`src/rtl/dec_scan_n_pkg.sv`:
```
// Shared mode and sequencer-state encodings for the scanning one-hot decoder.
package dec_pkg;

  typedef enum logic [1:0] {
    MODE_DIRECT = 2'b00,
    MODE_SCAN   = 2'b01,
    MODE_SWEEP  = 2'b10,
    MODE_HOLD   = 2'b11
  } mode_e;

  typedef enum logic {
    IDLE  = 1'b0,
    SWEEP = 1'b1
  } state_e;

endpackage

```
`src/rtl/dec_scan_n_if.sv`:
```
// Control and output bundle of dec_scan_n; the slave side is the decoder.
interface dec_scan_n_if #(
  parameter int unsigned SEL_W = 4
);
  localparam int unsigned N = 1 << SEL_W;

  logic             En;
  logic [1:0]       Mode;
  logic [SEL_W-1:0] W;
  logic             Start;
  logic [0:N-1]     Y;
  logic [SEL_W-1:0] Idx;
  logic             Busy;
  logic             Done;

  modport master (output En, Mode, W, Start, input Y, Idx, Busy, Done);
  modport slave  (input En, Mode, W, Start, output Y, Idx, Busy, Done);
endinterface

```
`src/rtl/dec_scan_n_onehot.sv`:
```
// Combinational SEL_W-to-2^SEL_W one-hot decoder with enable; y[0] is index 0.
module dec_onehot #(
  parameter int unsigned SEL_W = 4
) (
  input  logic                   en,
  input  logic [SEL_W-1:0]       sel,
  output logic [0:(1<<SEL_W)-1]  y
);

  always_comb begin
    y = '0;
    if (en) y[sel] = 1'b1;
  end

endmodule

```
`src/rtl/dec_scan_n.sv`:
```
// Registered one-hot decoder with direct, continuous-scan, single-sweep and hold modes.
module dec_scan_n
  import dec_pkg::*;
#(
  parameter int unsigned SEL_W = 4,
  parameter int unsigned DWELL = 4,
  parameter int unsigned LAST  = (1 << SEL_W) - 1
) (
  input logic         Clock,
  input logic         Resetn,
  dec_scan_n_if.slave bus
);

  localparam int unsigned N     = 1 << SEL_W;
  localparam int unsigned CNT_W = $clog2(DWELL + 1);
  localparam logic [SEL_W-1:0] LAST_IDX = SEL_W'(LAST);
  localparam logic [CNT_W-1:0] CNT_END  = CNT_W'(DWELL - 1);

  logic [0:N-1]     y_q, y_d, dec_y;
  logic [SEL_W-1:0] idx_q, idx_d, adv_idx;
  logic [CNT_W-1:0] cnt_q, cnt_d, adv_cnt;
  logic             busy_q, busy_d, done_q, done_d;
  logic             dec_en, hold_y, dwell_end, mode_entry;
  state_e           state_q, state_d;
  mode_e            mode_q, mode_in;

  assign mode_in    = mode_e'(bus.Mode);
  assign mode_entry = (mode_in != mode_q);
  assign dwell_end  = (cnt_q == CNT_END);
  assign adv_cnt    = dwell_end ? '0 : cnt_q + CNT_W'(1);
  assign adv_idx    = !dwell_end ? idx_q :
                      (idx_q == LAST_IDX) ? '0 : idx_q + SEL_W'(1);

  always_comb begin
    idx_d   = idx_q;
    cnt_d   = cnt_q;
    busy_d  = busy_q;
    done_d  = 1'b0;
    state_d = state_q;
    dec_en  = 1'b0;
    hold_y  = 1'b0;
    case (mode_in)
      MODE_DIRECT: begin
        idx_d   = bus.W;
        cnt_d   = '0;
        busy_d  = 1'b0;
        state_d = IDLE;
        dec_en  = bus.En;
      end
      MODE_SCAN: begin
        busy_d  = 1'b0;
        state_d = IDLE;
        dec_en  = bus.En;
        if (mode_entry) begin
          idx_d = '0;
          cnt_d = '0;
        end else if (bus.En) begin
          idx_d = adv_idx;
          cnt_d = adv_cnt;
        end
      end
      MODE_SWEEP: begin
        // Entering the mode always lands in IDLE, so a same-cycle Start is dropped.
        if (mode_entry) begin
          idx_d   = '0;
          cnt_d   = '0;
          busy_d  = 1'b0;
          state_d = IDLE;
        end else if (state_q == IDLE) begin
          if (bus.Start && bus.En) begin
            idx_d   = '0;
            cnt_d   = '0;
            busy_d  = 1'b1;
            state_d = SWEEP;
            dec_en  = 1'b1;
          end
        end else if (bus.En) begin
          if (dwell_end && idx_q == LAST_IDX) begin
            cnt_d   = '0;
            busy_d  = 1'b0;
            done_d  = 1'b1;
            state_d = IDLE;
          end else begin
            idx_d  = adv_idx;
            cnt_d  = adv_cnt;
            dec_en = 1'b1;
          end
        end
      end
      MODE_HOLD: hold_y = 1'b1;
      default: hold_y = 1'b1;
    endcase
  end

  dec_onehot #(.SEL_W(SEL_W)) u_dec (
    .en  (dec_en),
    .sel (idx_d),
    .y   (dec_y)
  );

  assign y_d = hold_y ? y_q : dec_y;

  always_ff @(posedge Clock or negedge Resetn) begin
    if (!Resetn) begin
      y_q     <= '0;
      idx_q   <= '0;
      cnt_q   <= '0;
      busy_q  <= 1'b0;
      done_q  <= 1'b0;
      state_q <= IDLE;
      mode_q  <= MODE_DIRECT;
    end else begin
      y_q     <= y_d;
      idx_q   <= idx_d;
      cnt_q   <= cnt_d;
      busy_q  <= busy_d;
      done_q  <= done_d;
      state_q <= state_d;
      mode_q  <= mode_in;
    end
  end

  assign bus.Y    = y_q;
  assign bus.Idx  = idx_q;
  assign bus.Busy = busy_q;
  assign bus.Done = done_q;

endmodule

```
`src/flat_wrapper.sv`:
```
// flat-port wrapper written by rule: the top's interface ports become plain ports
module dec_scan_n_flat import dec_pkg::*;
#(
  parameter int unsigned SEL_W = 4,
  parameter int unsigned DWELL = 4,
  parameter int unsigned LAST  = (1 << SEL_W) - 1
)
  (Clock, Resetn, bus_En, bus_Mode, bus_W, bus_Start, bus_Y, bus_Idx, bus_Busy, bus_Done);
  dec_scan_n_if #(.SEL_W(SEL_W)) bus_i ();
  input logic Clock;
  input logic Resetn;
  input wire logic [$bits(bus_i.En)-1:0] bus_En;
  input wire logic [$bits(bus_i.Mode)-1:0] bus_Mode;
  input wire logic [$bits(bus_i.W)-1:0] bus_W;
  input wire logic [$bits(bus_i.Start)-1:0] bus_Start;
  output wire logic [$bits(bus_i.Y)-1:0] bus_Y;
  output wire logic [$bits(bus_i.Idx)-1:0] bus_Idx;
  output wire logic [$bits(bus_i.Busy)-1:0] bus_Busy;
  output wire logic [$bits(bus_i.Done)-1:0] bus_Done;
  assign bus_i.En = bus_En;
  assign bus_i.Mode = bus_Mode;
  assign bus_i.W = bus_W;
  assign bus_i.Start = bus_Start;
  assign bus_Y = bus_i.Y;
  assign bus_Idx = bus_i.Idx;
  assign bus_Busy = bus_i.Busy;
  assign bus_Done = bus_i.Done;
  dec_scan_n #(.SEL_W(SEL_W), .DWELL(DWELL), .LAST(LAST)) u_core (.Clock(Clock), .Resetn(Resetn), .bus(bus_i));
endmodule
```
`config.mk`:
```
export PLATFORM = asap7
export DESIGN_NAME = dec_scan_n_flat
export DESIGN_NICKNAME = d
export VERILOG_FILES = /design/src/rtl/dec_scan_n_pkg.sv /design/src/rtl/dec_scan_n_if.sv /design/src/rtl/dec_scan_n_onehot.sv /design/src/rtl/dec_scan_n.sv /design/src/flat_wrapper.sv
export SDC_FILE = /design/constraint.sdc
export NUM_CORES = 1
export LEC_CHECK = 0
export BUFFER_PORTS_ARGS = -buffer_cell BUFx2_ASAP7_75t_R
export CAP_MARGIN = 10
export CORE_MARGIN = 1
export CORE_UTILIZATION = 60
export CORNER = BC
export CTS_CLUSTER_DIAMETER = 25
export DETAILED_ROUTE_END_ITERATION = 10
export GPL_ROUTABILITY_DRIVEN = 0
export MAX_ROUTING_LAYER = M5
export PLACE_DENSITY = 0.85
export SKIP_CTS_REPAIR_TIMING = 1
export SLEW_MARGIN = 5
export SYNTH_ARGS = -nofsm -noshare
export SYNTH_HDL_FRONTEND = slang
export SYNTH_SLANG_ARGS = --single-unit
```
`constraint.sdc`:
```
# times in ps, capacitances in fF
create_clock -name Clock -period 542 [get_ports Clock]
set_input_delay 54.2 -clock Clock [delete_from_list [all_inputs] [get_ports Clock]]
set_output_delay 54.2 -clock Clock [all_outputs]
set_load 5 [all_outputs]
```
### Yosys cells after proc, flatten, opt, wreduce, memory -nomap -nowiden

Index checks and enable logic that the tools add are counted.

* register bits: 28
* bits of input ports: 10

* add/sub/neg operators: 2
* $lt $le $gt $ge: 2
* eq/ne operators: 10
* muxes and demuxes: 44
* bitwise logic cells: 1
* reduce and logical (&&, ||, !) cells: 9

Operators with widths (number)
* $mux W4: 9
* $mux W3: 8
* $mux W1: 20
* $mux W16: 1
* $pmux W4 S3: 1
* $pmux W3 S3: 1
* $ne A4 B3 Y1 const B: 2
* $reduce_and A4 Y1: 2
* $pmux W1 S2: 3
* $ge A5 B5 Y1 const B: 1
* $lt A5 B1 Y1 const B: 1
* $not A4 Y5: 1
* $add A4 B1 Y4 const B: 1
* $demux W1 S4: 1
* $eq A2 B2 Y1 const B: 2
* $eq A4 B4 Y1 const B: 1
* $ne A4 B1 Y1 const B: 1
* $add A3 B1 Y3 const B: 1
* $eq A3 B2 Y1 const B: 1
* $logic_and A1 B1 Y1: 3
* $ne A3 B2 Y1 const B: 1
* $reduce_bool A3 Y1: 1
* $eq A2 B1 Y1 const B: 1
* $logic_not A2 Y1: 1
* other kinds (3): 3

### Depth between registers and ports, before layout

Gate-level depths: netlist of run 1.

* depth in word-level cells: 14
* gate-level depth with buffers: 8

### Modules after synthesis

From an unflattened synthesis of run 1, not the netlist that was laid out.

* cell total of the unflattened synthesis: 195
* area, all modules: 25.573 µm²

Modules (own cells, without submodules)
* dec_scan_n: times used 1, cells an instance 170, area an instance 22.861 µm², seq. area each 10.614 µm²
* dec_onehot: times used 1, cells an instance 25, area an instance 2.712 µm², seq. area each 0.000 µm²

### Least setup slack after synthesis of run 1

Ideal clock, no wire load.

* kind: input port to flip-flop
* from: input port bus_Mode[1]
* to: register u_core.y_q (netlist bit u_core.bus.Y[0])
* setup time: 5.8 ps
* data arrival time: 218.5 ps
* setup slack: 317.7 ps
* stages on the path: 7
* path buffers: 1
* path through: BUFx6f AND2x2 OR5x1 OA211x2 OA211x2 AND2x2 AO32x1

* cells in the longest elaborated chain, start to end: 9

Ends and longest elaborated chain
* start: declaration: RTL line flat_wrapper.sv:13 `input wire logic [$bits(bus_i.Mode)-1:0] bus_Mode;`
* $ne A2 B2 Y1: RTL line dec_scan_n.sv:28 `assign mode_entry = (mode_in != mode_q);`
* $mux W4, on equally long branches: RTL line dec_scan_n.sv:64, dec_scan_n.sv:54
* $pmux W4 S3: RTL line dec_scan_n.sv:42 `case (mode_in)`
* $not A4 Y5 (not written as such): RTL line dec_scan_n_onehot.sv:12 `if (en) y[sel] = 1'b1;`
* $ge A5 B5 Y1 (not written as such) / $lt A5 B1 Y1 (equally long branches): RTL line dec_scan_n_onehot.sv:12
* $logic_and A1 B1 Y1 (not written as such): RTL line dec_scan_n_onehot.sv:12
* $mux W1 (not written as such): RTL line dec_scan_n_onehot.sv:12
* $demux W1 S4: RTL line dec_scan_n_onehot.sv:12
* $mux W16: RTL line dec_scan_n_onehot.sv:12
* end signal: assignment: RTL line dec_scan_n.sv:113 `y_q <= y_d;`
* end: declaration: RTL line dec_scan_n.sv:19 `logic [0:N-1] y_q, y_d, dec_y;`

Several ways; a longest one is shown, not always the timed one.
A chain may end at the register's enable or synchronous reset.

### Worst setup path after layout of run 1

* from: register u_core.state_q
* to: register u_core.y_q (netlist bit u_core.bus.Y[5])

* cells in the longest elaborated chain, start to end: 9

Ends and longest elaborated chain
* start: declaration: RTL line dec_scan_n.sv:24 `state_e state_q, state_d;`
* start signal: assignment: RTL line dec_scan_n.sv:118 `state_q <= state_d;`
* $mux W4: RTL line dec_scan_n.sv:69 `end else if (state_q == IDLE) begin`
* $mux W4: RTL line dec_scan_n.sv:64 `if (mode_entry) begin`
* $pmux W4 S3: RTL line dec_scan_n.sv:42
* $not A4 Y5 (not written as such): RTL line dec_scan_n_onehot.sv:12
* $ge A5 B5 Y1 (not written as such) / $lt A5 B1 Y1 (equally long branches): RTL line dec_scan_n_onehot.sv:12
* $logic_and A1 B1 Y1 (not written as such): RTL line dec_scan_n_onehot.sv:12
* $mux W1 (not written as such): RTL line dec_scan_n_onehot.sv:12
* $demux W1 S4: RTL line dec_scan_n_onehot.sv:12
* $mux W16 *: RTL line dec_scan_n_onehot.sv:12

Mark *: on every way between the ends. The rest lies on a longest branch, timed or not.

==> results.md, run 1 <==
- Sequential area share after synthesis: 0.433
- Clock latency on the worst-skew pair: 39 ps
- Peak fanout along the critical path: 11
- Pre-antenna DRT Iters: 3
- Post-synth cell types: 32
- Classification of the worst-slack hold path: in2async
- Number of max-slew violations in the final report: 0
- Max Buffers Root-to-Sink: 2
- Total core area: 39.2 µm²
- Register clock-pin slew on the reported worst setup and hold paths: 37 ps
- Library cell used as clock root buffer: BUFx2_ASAP7_75t_R
- Number of instances in the synthesized netlist: 176
- Run status: finished, final reports clean
- Die Width: 8.39 µm
- Crit path launch type: flop
- Boundary pin count: 32
- Setup skew after layout: 5.09 ps
- Vias post-DR: 1916
- Crit path DAT: 277 ps
- Required time worst endpoint: 567 ps
- GRT Util Overall: 0.113
- Hold slack final: 21.7 ps
- Unrepaired setup endpoints after global routing: no
- Number of port buffers: 31
- Number of levels the H-tree was split into: 1
- First-pass GRT wire length: 788 µm
- Maximum capacitance violations: 0
- Path length in cells of the critical path: 6
- Number of filler cells placed in the layout: 205
- Dpl hpwl: 353 µm
- Proportion of layout cells with a drive suffix above 1: 0.265
- Flip-flop and latch count after synthesis: 28
- Max incr delay on CP: 75 ps
- Final Setup Violations: 0
- Most frequent cells in the layout: INVx1_ASAP7_75t_R, BUFx2_ASAP7_75t_R, DFFASRHQNx1_ASAP7_75t_R, TIEHIx1_ASAP7_75t_R, AO32x1_ASAP7_75t_R
- Final critical-path share of the clock period: 0.465
- Final layout net count: 241
- Power density of the placed cells: 3990 nW/µm²
- Sum of negative setup slack: 0 ps
- Minimum clock period after layout: 252 ps
- Library cell appearing most often on the critical path: OA211x2_ASAP7_75t_R
- Relative slew slack: 0.722
- Mean cell area of the mapped netlist: 0.139 µm²
- Detail-routed net length per standard cell: 1.68 µm
- Buffers and inverters on the worst path: 0
- TritonCTS Buffers: 3
- DRC viols: 0
- Worst-Margin Slew: 89.0 ps
- F_max: 3970 MHz
- Count of final hold-check violations: 0
- Static Leakage: 12.9 nW
- Number of clock sinks: 28
- Initial core utilization: 0.625
- Worst Reg2Reg Path Length in Cells: 6
- Number of nets still failing antenna checks after routing: 0
- Crit Path Category: reg2reg
- Die area: 70.4 µm²
- Congestion Overflow GR: 0
- Most common cell after layout, fill and taps aside: INVx1_ASAP7_75t_R
- Vias per std cell: 6.94
- Pin count of the biggest net entering global routing: 29
- Height of the die: 8.39 µm
- Count of synthesis-stage warnings from yosys: 1
- Initial detailed-routing violation count: 54
- Clock tree from TritonCTS: built
- Number of global-route vias before repair: 1779
- Area grow syn2layout: 17.5%
- Post-Synthesis Cell Area: 24.5 µm²
- Kind of end point of the critical path: flop
- Row count: 23
- CP Cell Sequence: OR4x1 > OR5x1 > OA211x2 > OA211x2 > NOR2x1 > AO32x1
- Detailed-route wire length: 464 µm
- Largest voltage drop on the vdd net: 1.63 mV
- Cell with the largest stage delay on the worst path: DFFASRHQNx1_ASAP7_75t_R
- Diodes inserted: 0
- CP delay by family, top: simple AND/OR/NAND/NOR gates
==> worst reg2reg max path: cells and delay by family, from the launching register on <==
family / cells / stage delay, ps
simple gates: 3 / 88
compound gates: 3 / 74
flops: 1 / 75
==> power by group <==
part / internal, mW / leakage (nW) / switching, mW
sequential: 0.0485 / 2.87 / 0.00297
clock: 0.00875 / 0.179 / 0.0239
combinational: 0.0112 / 9.87 / 0.0195
total: 0.0685 / 12.9 / 0.0464
==> flip-flops by register name (all words and copies together), names as in the netlist <==
name / count
u_core.bus.Y: 16
u_core.bus.Idx: 4
u_core.cnt_q: 3
u_core.mode_q: 2
u_core.bus.Busy: 1
u_core.bus.Done: 1
u_core.state_q: 1
==> cells by family after synthesis <==
logic type | synth area share
AOI/OAI and AO/OA | 0.257
and+or+nand+nor | 0.198
xor gates and xnor gates | 0.0131
DFF | 0.433
other | 0.00178
buffers and inverters | 0.0969
==> layer usage <==
| metal | wire length (µm) | GRT usage | part of all wire |
|---|---|---|---|
| M2 | 156 | 0.198 | 0.34 |
| M3 | 239 | 0.179 | 0.52 |
| M4 | 57 | 0.0210 | 0.12 |
| M5 | 11 | 0.0221 | 0.024 |
| M6 | 0 | - | 0 |
| M7 | 0 | - | 0 |
==> stage by stage <==
stage               area (µm²)  total power [mW]  worst slack (ps)   util  cells
global route              28.8             0.119               286  0.735    276
floorplan                 25.7            0.0777               318      -    203
detailed placement        28.5            0.0835               282  0.727    272
finish                    28.8             0.115               290  0.735    276
global placement          28.5            0.0833               285  0.727    272
CTS                       28.8             0.115               293  0.735    276
==> path summary, 6_finish.rpt <==
kind / start / end / slack [ps]
setup reg to reg: u_core.state_q / u_core.bus.Y[5] / 290
setup / recovery: u_core.state_q / u_core.bus.Y[5] / 290
hold / removal: Resetn / u_core.bus.Y[9] / 22
min in group Clock: bus_Mode[0] / u_core.mode_q[0] / 22
hold reg to reg: u_core.bus.Y[1] / u_core.bus.Y[1] / 47
max in group asynchronous: Resetn / u_core.mode_q[0] / 496
==> area by class of cell <==
class	instances	area [µm²]	area share
well taps	46	1.34	0.0465
flip-flops and latches	28	10.6	0.368
multi-input cells	103	11.5	0.399
clock buffers	3	0.219	0.00759
clock inverters	1	0.0729	0.00253
inverters	36	1.60	0.0556
repair buffers	31	2.26	0.0784
tie cells	28	1.22	0.0425
==> synthesized netlist by cell type <==
cell                     instances  area [µm²]
AO32x1_ASAP7_75t_R              19        2.22
NOR2x1_ASAP7_75t_R               9       0.787
OA21x2_ASAP7_75t_R               5       0.510
OR2x6_ASAP7_75t_R                1       0.175
OAI21x1_ASAP7_75t_R              3       0.350
AO21x1_ASAP7_75t_R              13        1.14
OA211x2_ASAP7_75t_R              2       0.233
AO22x1_ASAP7_75t_R               2       0.262
INVx1_ASAP7_75t_R               35        1.53
OR5x1_ASAP7_75t_R                4       0.467
NAND2x1_ASAP7_75t_R              7       0.612
XOR2x2_ASAP7_75t_R               2       0.321
AND3x1_ASAP7_75t_R               1      0.0875
OR4x1_ASAP7_75t_R                7       0.714
DFFASRHQNx1_ASAP7_75t_R         28        10.6
AO221x1_ASAP7_75t_R              1       0.146
OR2x2_ASAP7_75t_R                2       0.175
AOI211x1_ASAP7_75t_R             1       0.175
AND5x1_ASAP7_75t_R               2       0.233
AND4x1_ASAP7_75t_R               5       0.510
BUFx6f_ASAP7_75t_R               1       0.146
AND2x2_ASAP7_75t_R               9       0.787
TIEHIx1_ASAP7_75t_R              1      0.0437
BUFx2_ASAP7_75t_R                3       0.219
OA31x2_ASAP7_75t_R               2       0.437
BUFx4f_ASAP7_75t_R               2       0.233
NAND3x1_ASAP7_75t_R              1       0.160
BUFx3_ASAP7_75t_R                2       0.175
AND2x4_ASAP7_75t_R               1       0.146
INVx3_ASAP7_75t_R                1      0.0729
AO31x2_ASAP7_75t_R               1       0.233
AOI221x1_ASAP7_75t_R             3       0.612
(Power assumes the default switching activity.)
==> inputs of run 2 (changes only) <==
Settings changed: CORE_UTILIZATION 60 to 51, PLACE_DENSITY 0.85 to 0.77.
Clock period 542 ps to 210 ps, I/O delays scaled along.
==> run 2 against run 1 <==
- the flow now finishes with violations (setup timing)
- critical path depth is the same
- clock skew decreased by 1.1 ps
- hold slack worse by 21 ps
- via count rose by 7.6%
- flip-flop and latch count did not move
- first-iteration DRC count shrank 5.6%
- largest power group unchanged
- largest cell class unchanged
- combinational power grew to 3.2 times the previous value
- non-clock buffer count is 33 higher
- final area is 11% higher
- utilization fell by 4.5 points
==> results.md, run 2 (synthesized netlist as in run 1, its figures left out) <==
- Most congested layer reported by global routing: M2
- Vias per std cell: 6.58
- Max FFs per register: 16
- Number of standard cells in the final layout excluding fillers: 313
- Global routing M4 resource utilization: 0.0152
- Most common cell after layout, fill and taps aside: BUFx2_ASAP7_75t_R
- CP Cell Sequence: OR4x1 > OR5x1 > OA211x2 > OA211x2 > NOR2x1 > AO32x1
- First-pass GRT wire length: 883 µm
- Vias post-DR: 2061
- Run status: finished, violations left
- Static Leakage: 16.0 nW
- Required time worst endpoint: 236 ps
- Failing checks: setup timing
- Classification of the worst-slack hold path: in2async
- Initial detailed-routing violation count: 51
- Initial core utilization: 0.530
- Number of port buffers: 31
- Proportion of layout cells with a drive suffix above 1: 0.373
- Crit Path Category: reg2reg
- Clock latency on the worst-skew pair: 39 ps
- Diodes inserted: 0
- Setup skew after layout: 3.96 ps
- Pin count of the biggest net entering global routing: 29
- Library cell appearing most often on the critical path: OA211x2_ASAP7_75t_R
- Final Setup Violations: 16
- Area grow syn2layout: 30.3%
- Clock tree from TritonCTS: built
- Crit path launch type: flop
- Total core area: 46.3 µm²
- Worst-Margin Slew: 92.8 ps
- M2 Resource Use GR: 0.212
- Cell with the largest stage delay on the worst path: DFFASRHQNx1_ASAP7_75t_R
- Row count: 25
- F_max: 4500 MHz
- Height of the die: 8.93 µm
- Least setup slack across all paths after layout: -12.2 ps
- Relative slew slack: 0.710
- Unrepaired setup endpoints after global routing: yes
- DRC viols: 0
- Peak fanout along the critical path: 5
- Number of max-slew violations in the final report: 0
- Final critical-path share of the clock period: 1.06
- Detail-routed net length per standard cell: 1.70 µm
- Crit path DAT: 248 ps
- Power density of the placed cells: 9880 nW/µm²
- M3 Usage GRT: 0.168
- Congestion Overflow GR: 0
- Max incr delay on CP: 52 ps
- Worst Reg2Reg Path Length in Cells: 6
- Max Buffers Root-to-Sink: 2
- Maximum capacitance violations: 0
- Number of global-route vias before repair: 1897
- Dpl hpwl: 411 µm
- Hold slack final: 0.267 ps
- Number of levels the H-tree was split into: 1
- Die area: 79.8 µm²
- TritonCTS Buffers: 3
- Minimum clock period after layout: 222 ps
- Final layout net count: 274
- Register clock-pin slew on the reported worst setup and hold paths: 36 ps
- Number of placed cells counting well taps: 304
- Number of nets still failing antenna checks after routing: 0
- Largest voltage drop on the vdd net: 2.87 mV
- FF-to-FF End: u_core.bus.Y[15]
- Number of clock sinks: 28
- Count of final hold-check violations: 0
- Pre-antenna DRT Iters: 4
- Boundary pin count: 32
- Kind of end point of the critical path: flop
- Library cell used as clock root buffer: BUFx2_ASAP7_75t_R
- Worst reg-to-reg setup slack: -12 ps
- Die Width: 8.93 µm
- GRT Util Overall: 0.113
- Launch instance of the worst register-to-register path: u_core.bus.Idx[3]
- Detailed-route wire length: 532 µm
- Most frequent cells in the layout: BUFx2_ASAP7_75t_R, INVx1_ASAP7_75t_R, BUFx3_ASAP7_75t_R, DFFASRHQNx1_ASAP7_75t_R, TIEHIx1_ASAP7_75t_R
[run 2: routing by layer]
| layer | routed length (µm) | part of all wire |
|---|---|---|
| M4 | 62 | 0.12 |
| M7 | 0 | 0 |
| M3 | 254 | 0.48 |
| M5 | 18 | 0.034 |
| M2 | 196 | 0.37 |
| M6 | 0 | 0 |
[run 2: power by group]
part | internal, mW | leakage [nW] | switching (mW)
clock | 0.0227 | 0.179 | 0.0636
combinational | 0.0416 | 13.0 | 0.0585
sequential | 0.125 | 2.87 | 0.00431
[run 2: critical path: cells and delay by family, from the launching register on]
family,cells,cell delay (ps)
simple gates,3,81
flops,1,52
compound gates,3,75
[run 2: area by class of cell]
type | instances | area (µm²)
Clock inverter | 1 | 0.0729
Clock buffer | 3 | 0.219
Fill cell | 273 | 14.3
Tap cell | 50 | 1.46
Inverter | 36 | 1.62
Sequential cell | 28 | 10.6
Tie cell | 28 | 1.22
Multi-Input combinational cell | 103 | 11.7
Timing Repair Buffer | 64 | 5.07
[run 2: worst max path at each step]
stage | start | endpoint | slack, ps | cells past startpoint
after floorplan | u_core.bus.Idx[2] | u_core.bus.Y[0] | -6 | 7
after global placement | u_core.bus.Idx[2] | u_core.bus.Y[7] | -5 | 6
after detailed placement | u_core.cnt_q[1] | u_core.bus.Y[12] | -5 | 7
after CTS | u_core.cnt_q[1] | u_core.bus.Y[12] | -12 | 7
after global routing | u_core.cnt_q[1] | u_core.bus.Y[12] | -19 | 7
final | u_core.bus.Idx[3] | u_core.bus.Y[15] | -12 | 6
[run 2: per-stage QoR]
step	setup TNS, ps	area (µm²)	utilization	power (mW)	setup slack (ps)
2_1_floorplan	-90.4	25.8	-	0.202	-6.25
3_3_place_gp	-41.6	31.2	0.673	0.230	-4.85
3_5_place_dp	-67.8	31.2	0.673	0.230	-5.11
4_1_cts	-166	31.5	0.680	0.314	-11.5
5_1_grt	-274	31.9	0.690	0.326	-19.0
6_report	-172	31.9	0.690	0.316	-12.2
==> inputs of run 3 (changes only) <==
Settings changed: CAP_MARGIN 10 to 25, CORE_UTILIZATION 51 to 40, GPL_ROUTABILITY_DRIVEN 0 to not set, PLACE_DENSITY 0.77 to not set.
==> run 3 against run 2 <==
- the flow still finishes with violations (setup timing)
- highest routed layer unchanged
- clock power increased by 0.5%
- clock skew rose by 0.20 ps
- sequential power hardly changed
- critical path type unchanged
- largest cell class unchanged
- maximum frequency increased by 2.2%
- die area increased by 21%
- wire length up 2.1%
==> results.md, run 3 (synthesized netlist as in run 1, its figures left out) <==
- Die area: 96.6 µm²
- Least setup slack across all paths after layout: -7.45 ps
- Critical path destination: u_core.bus.Y[11]
- Vias per std cell: 6.27
- TritonCTS Buffers: 3
- Number of clock sinks: 28
- Number of levels the H-tree was split into: 1
- Final critical-path share of the clock period: 1.04
- Diodes inserted: 0
- Launch instance of the worst register-to-register path: u_core.bus.Idx[1]
- Boundary pin count: 32
- Number of global-route vias before repair: 1815
- First-pass GRT wire length: 864 µm
- CP delay by family, top: compound AO/OA/AOI/OAI gates
- Max Buffers Root-to-Sink: 2
- Register clock-pin slew on the reported worst setup and hold paths: 36 ps
- Worst Reg2Reg Path Length in Cells: 6
- Post-layout util: 0.549
- Worst-Margin Slew: 94.8 ps
- Sum of negative setup slack: -98.3 ps
- Static Leakage: 16.3 nW
- Detail-routed net length per standard cell: 1.70 µm
- Most frequent cells in the layout: BUFx2_ASAP7_75t_R, INVx1_ASAP7_75t_R, DFFASRHQNx1_ASAP7_75t_R, TIEHIx1_ASAP7_75t_R, BUFx3_ASAP7_75t_R
- Row count: 28
- DRC viols: 0
- Pre-antenna DRT Iters: 4
- Detailed-route wire length: 543 µm
- Largest voltage drop on the vdd net: 3.15 mV
- Congestion Overflow GR: 0
- Peak fanout along the critical path: 5
- Count of final hold-check violations: 0
- Final layout net count: 274
- Required time worst endpoint: 237 ps
- Library cell appearing most often on the critical path: OA211x2_ASAP7_75t_R
- Number of port buffers: 31
- Proportion of layout cells with a drive suffix above 1: 0.376
- FF-to-FF End: u_core.bus.Y[11]
- Crit Path Category: reg2reg
- Max incr delay on CP: 57 ps
- Setup skew after layout: 4.16 ps
- Clock latency on the worst-skew pair: 40 ps
- F_max: 4600 MHz
- Number of nets still failing antenna checks after routing: 0
- Total core area: 58.8 µm²
- Crit path launch type: flop
- Worst reg-to-reg setup slack: -7 ps
- Vias post-DR: 2000
- Number of standard cells in the final layout excluding fillers: 319
- CP Cell Sequence: OR4x1 > OR5x1 > OA211x2 > OA211x2 > NOR2x2 > AO32x1
- Path length in cells of the critical path: 6
- Area grow syn2layout: 31.5%
- Failing checks: setup timing
- Final Setup Violations: 16
- Number of placed cells counting well taps: 309
- Unrepaired setup endpoints after global routing: yes
- Most common cell after layout, fill and taps aside: BUFx2_ASAP7_75t_R
- Dpl hpwl: 426 µm
- Post-layout instance area: 32.3 µm²
- Max FFs per register: 16
- Minimum clock period after layout: 217 ps
- Number of max-slew violations in the final report: 0
- Die Width: 9.83 µm
- Worst Setup SP: u_core.bus.Idx[1]
- Crit path DAT: 244 ps
- Number of filler cells placed in the layout: 346
- Kind of end point of the critical path: flop
- Buffers and inverters on the worst path: 0
- Clock tree from TritonCTS: built
- Classification of the worst-slack hold path: in2async
- GRT Util Overall: 0.0901
- Run status: finished, violations left
- Power density of the placed cells: 9830 nW/µm²
- Area of placed instances: 31.3 µm²
- Library cell used as clock root buffer: BUFx2_ASAP7_75t_R
- Pin count of the biggest net entering global routing: 29
- Height of the die: 9.83 µm
- Initial detailed-routing violation count: 60
- Cell with the largest stage delay on the worst path: DFFASRHQNx1_ASAP7_75t_R
- Relative slew slack: 0.704
- Maximum capacitance violations: 0
- Routability cong.: 0.585
- Initial core utilization: 0.417
[run 3: per-layer routing]
layer / global-route usage / vias up / routed length (µm)
M1: - / 778 / -
M2: 0.170 / 1073 / 219
M3: 0.131 / 124 / 253
M4: 0.0129 / 25 / 47
M5: 0.0252 / 0 / 23
M6: - / 0 / 0
M7: - / - / 0
[run 3: worst min path at each step]
stage                      from                to  slack [ps]  depth (start not counted)
finish                   Resetn   u_core.bus.Busy         0.3                          2
global route             Resetn   u_core.bus.Done           2                          2
CTS                 bus_Mode[1]  u_core.mode_q[1]         -23                          1
detailed placement  bus_Mode[1]  u_core.mode_q[1]          26                          1
global placement    bus_Mode[1]  u_core.mode_q[1]          25                          1
floorplan                Resetn   u_core.bus.Busy           4                          0
[run 3: metrics by stage]
step | hold WS (ps) | worst slack (ps) | power, mW
after floorplan | 4.10 | -6.25 | 0.202
after global placement | 25.4 | -9.54 | 0.230
after detailed placement | 25.6 | -8.98 | 0.230
after CTS | -22.8 | -15.2 | 0.316
after global routing | 2.35 | -13.8 | 0.328
final | 0.299 | -7.45 | 0.317
[run 3: final cells by class]
type / count / area (µm²) / area share
Timing Repair Buffer: 64 / 5.13 / 0.159
Tie cell: 28 / 1.22 / 0.0380
Sequential cell: 28 / 10.6 / 0.329
Tap cell: 56 / 1.63 / 0.0506
Inverter: 36 / 1.63 / 0.0506
Clock buffer: 3 / 0.219 / 0.00678
Clock inverter: 1 / 0.0729 / 0.00226
Multi-Input combinational cell: 103 / 11.7 / 0.363
[run 3: power by group]
group	leakage [nW]	internal [mW]	total [mW]	switching, mW
Clock	0.179	0.0227	0.0866	0.0639
Combinational	13.2	0.0421	0.101	0.0589
Sequential	2.87	0.125	0.129	0.00423
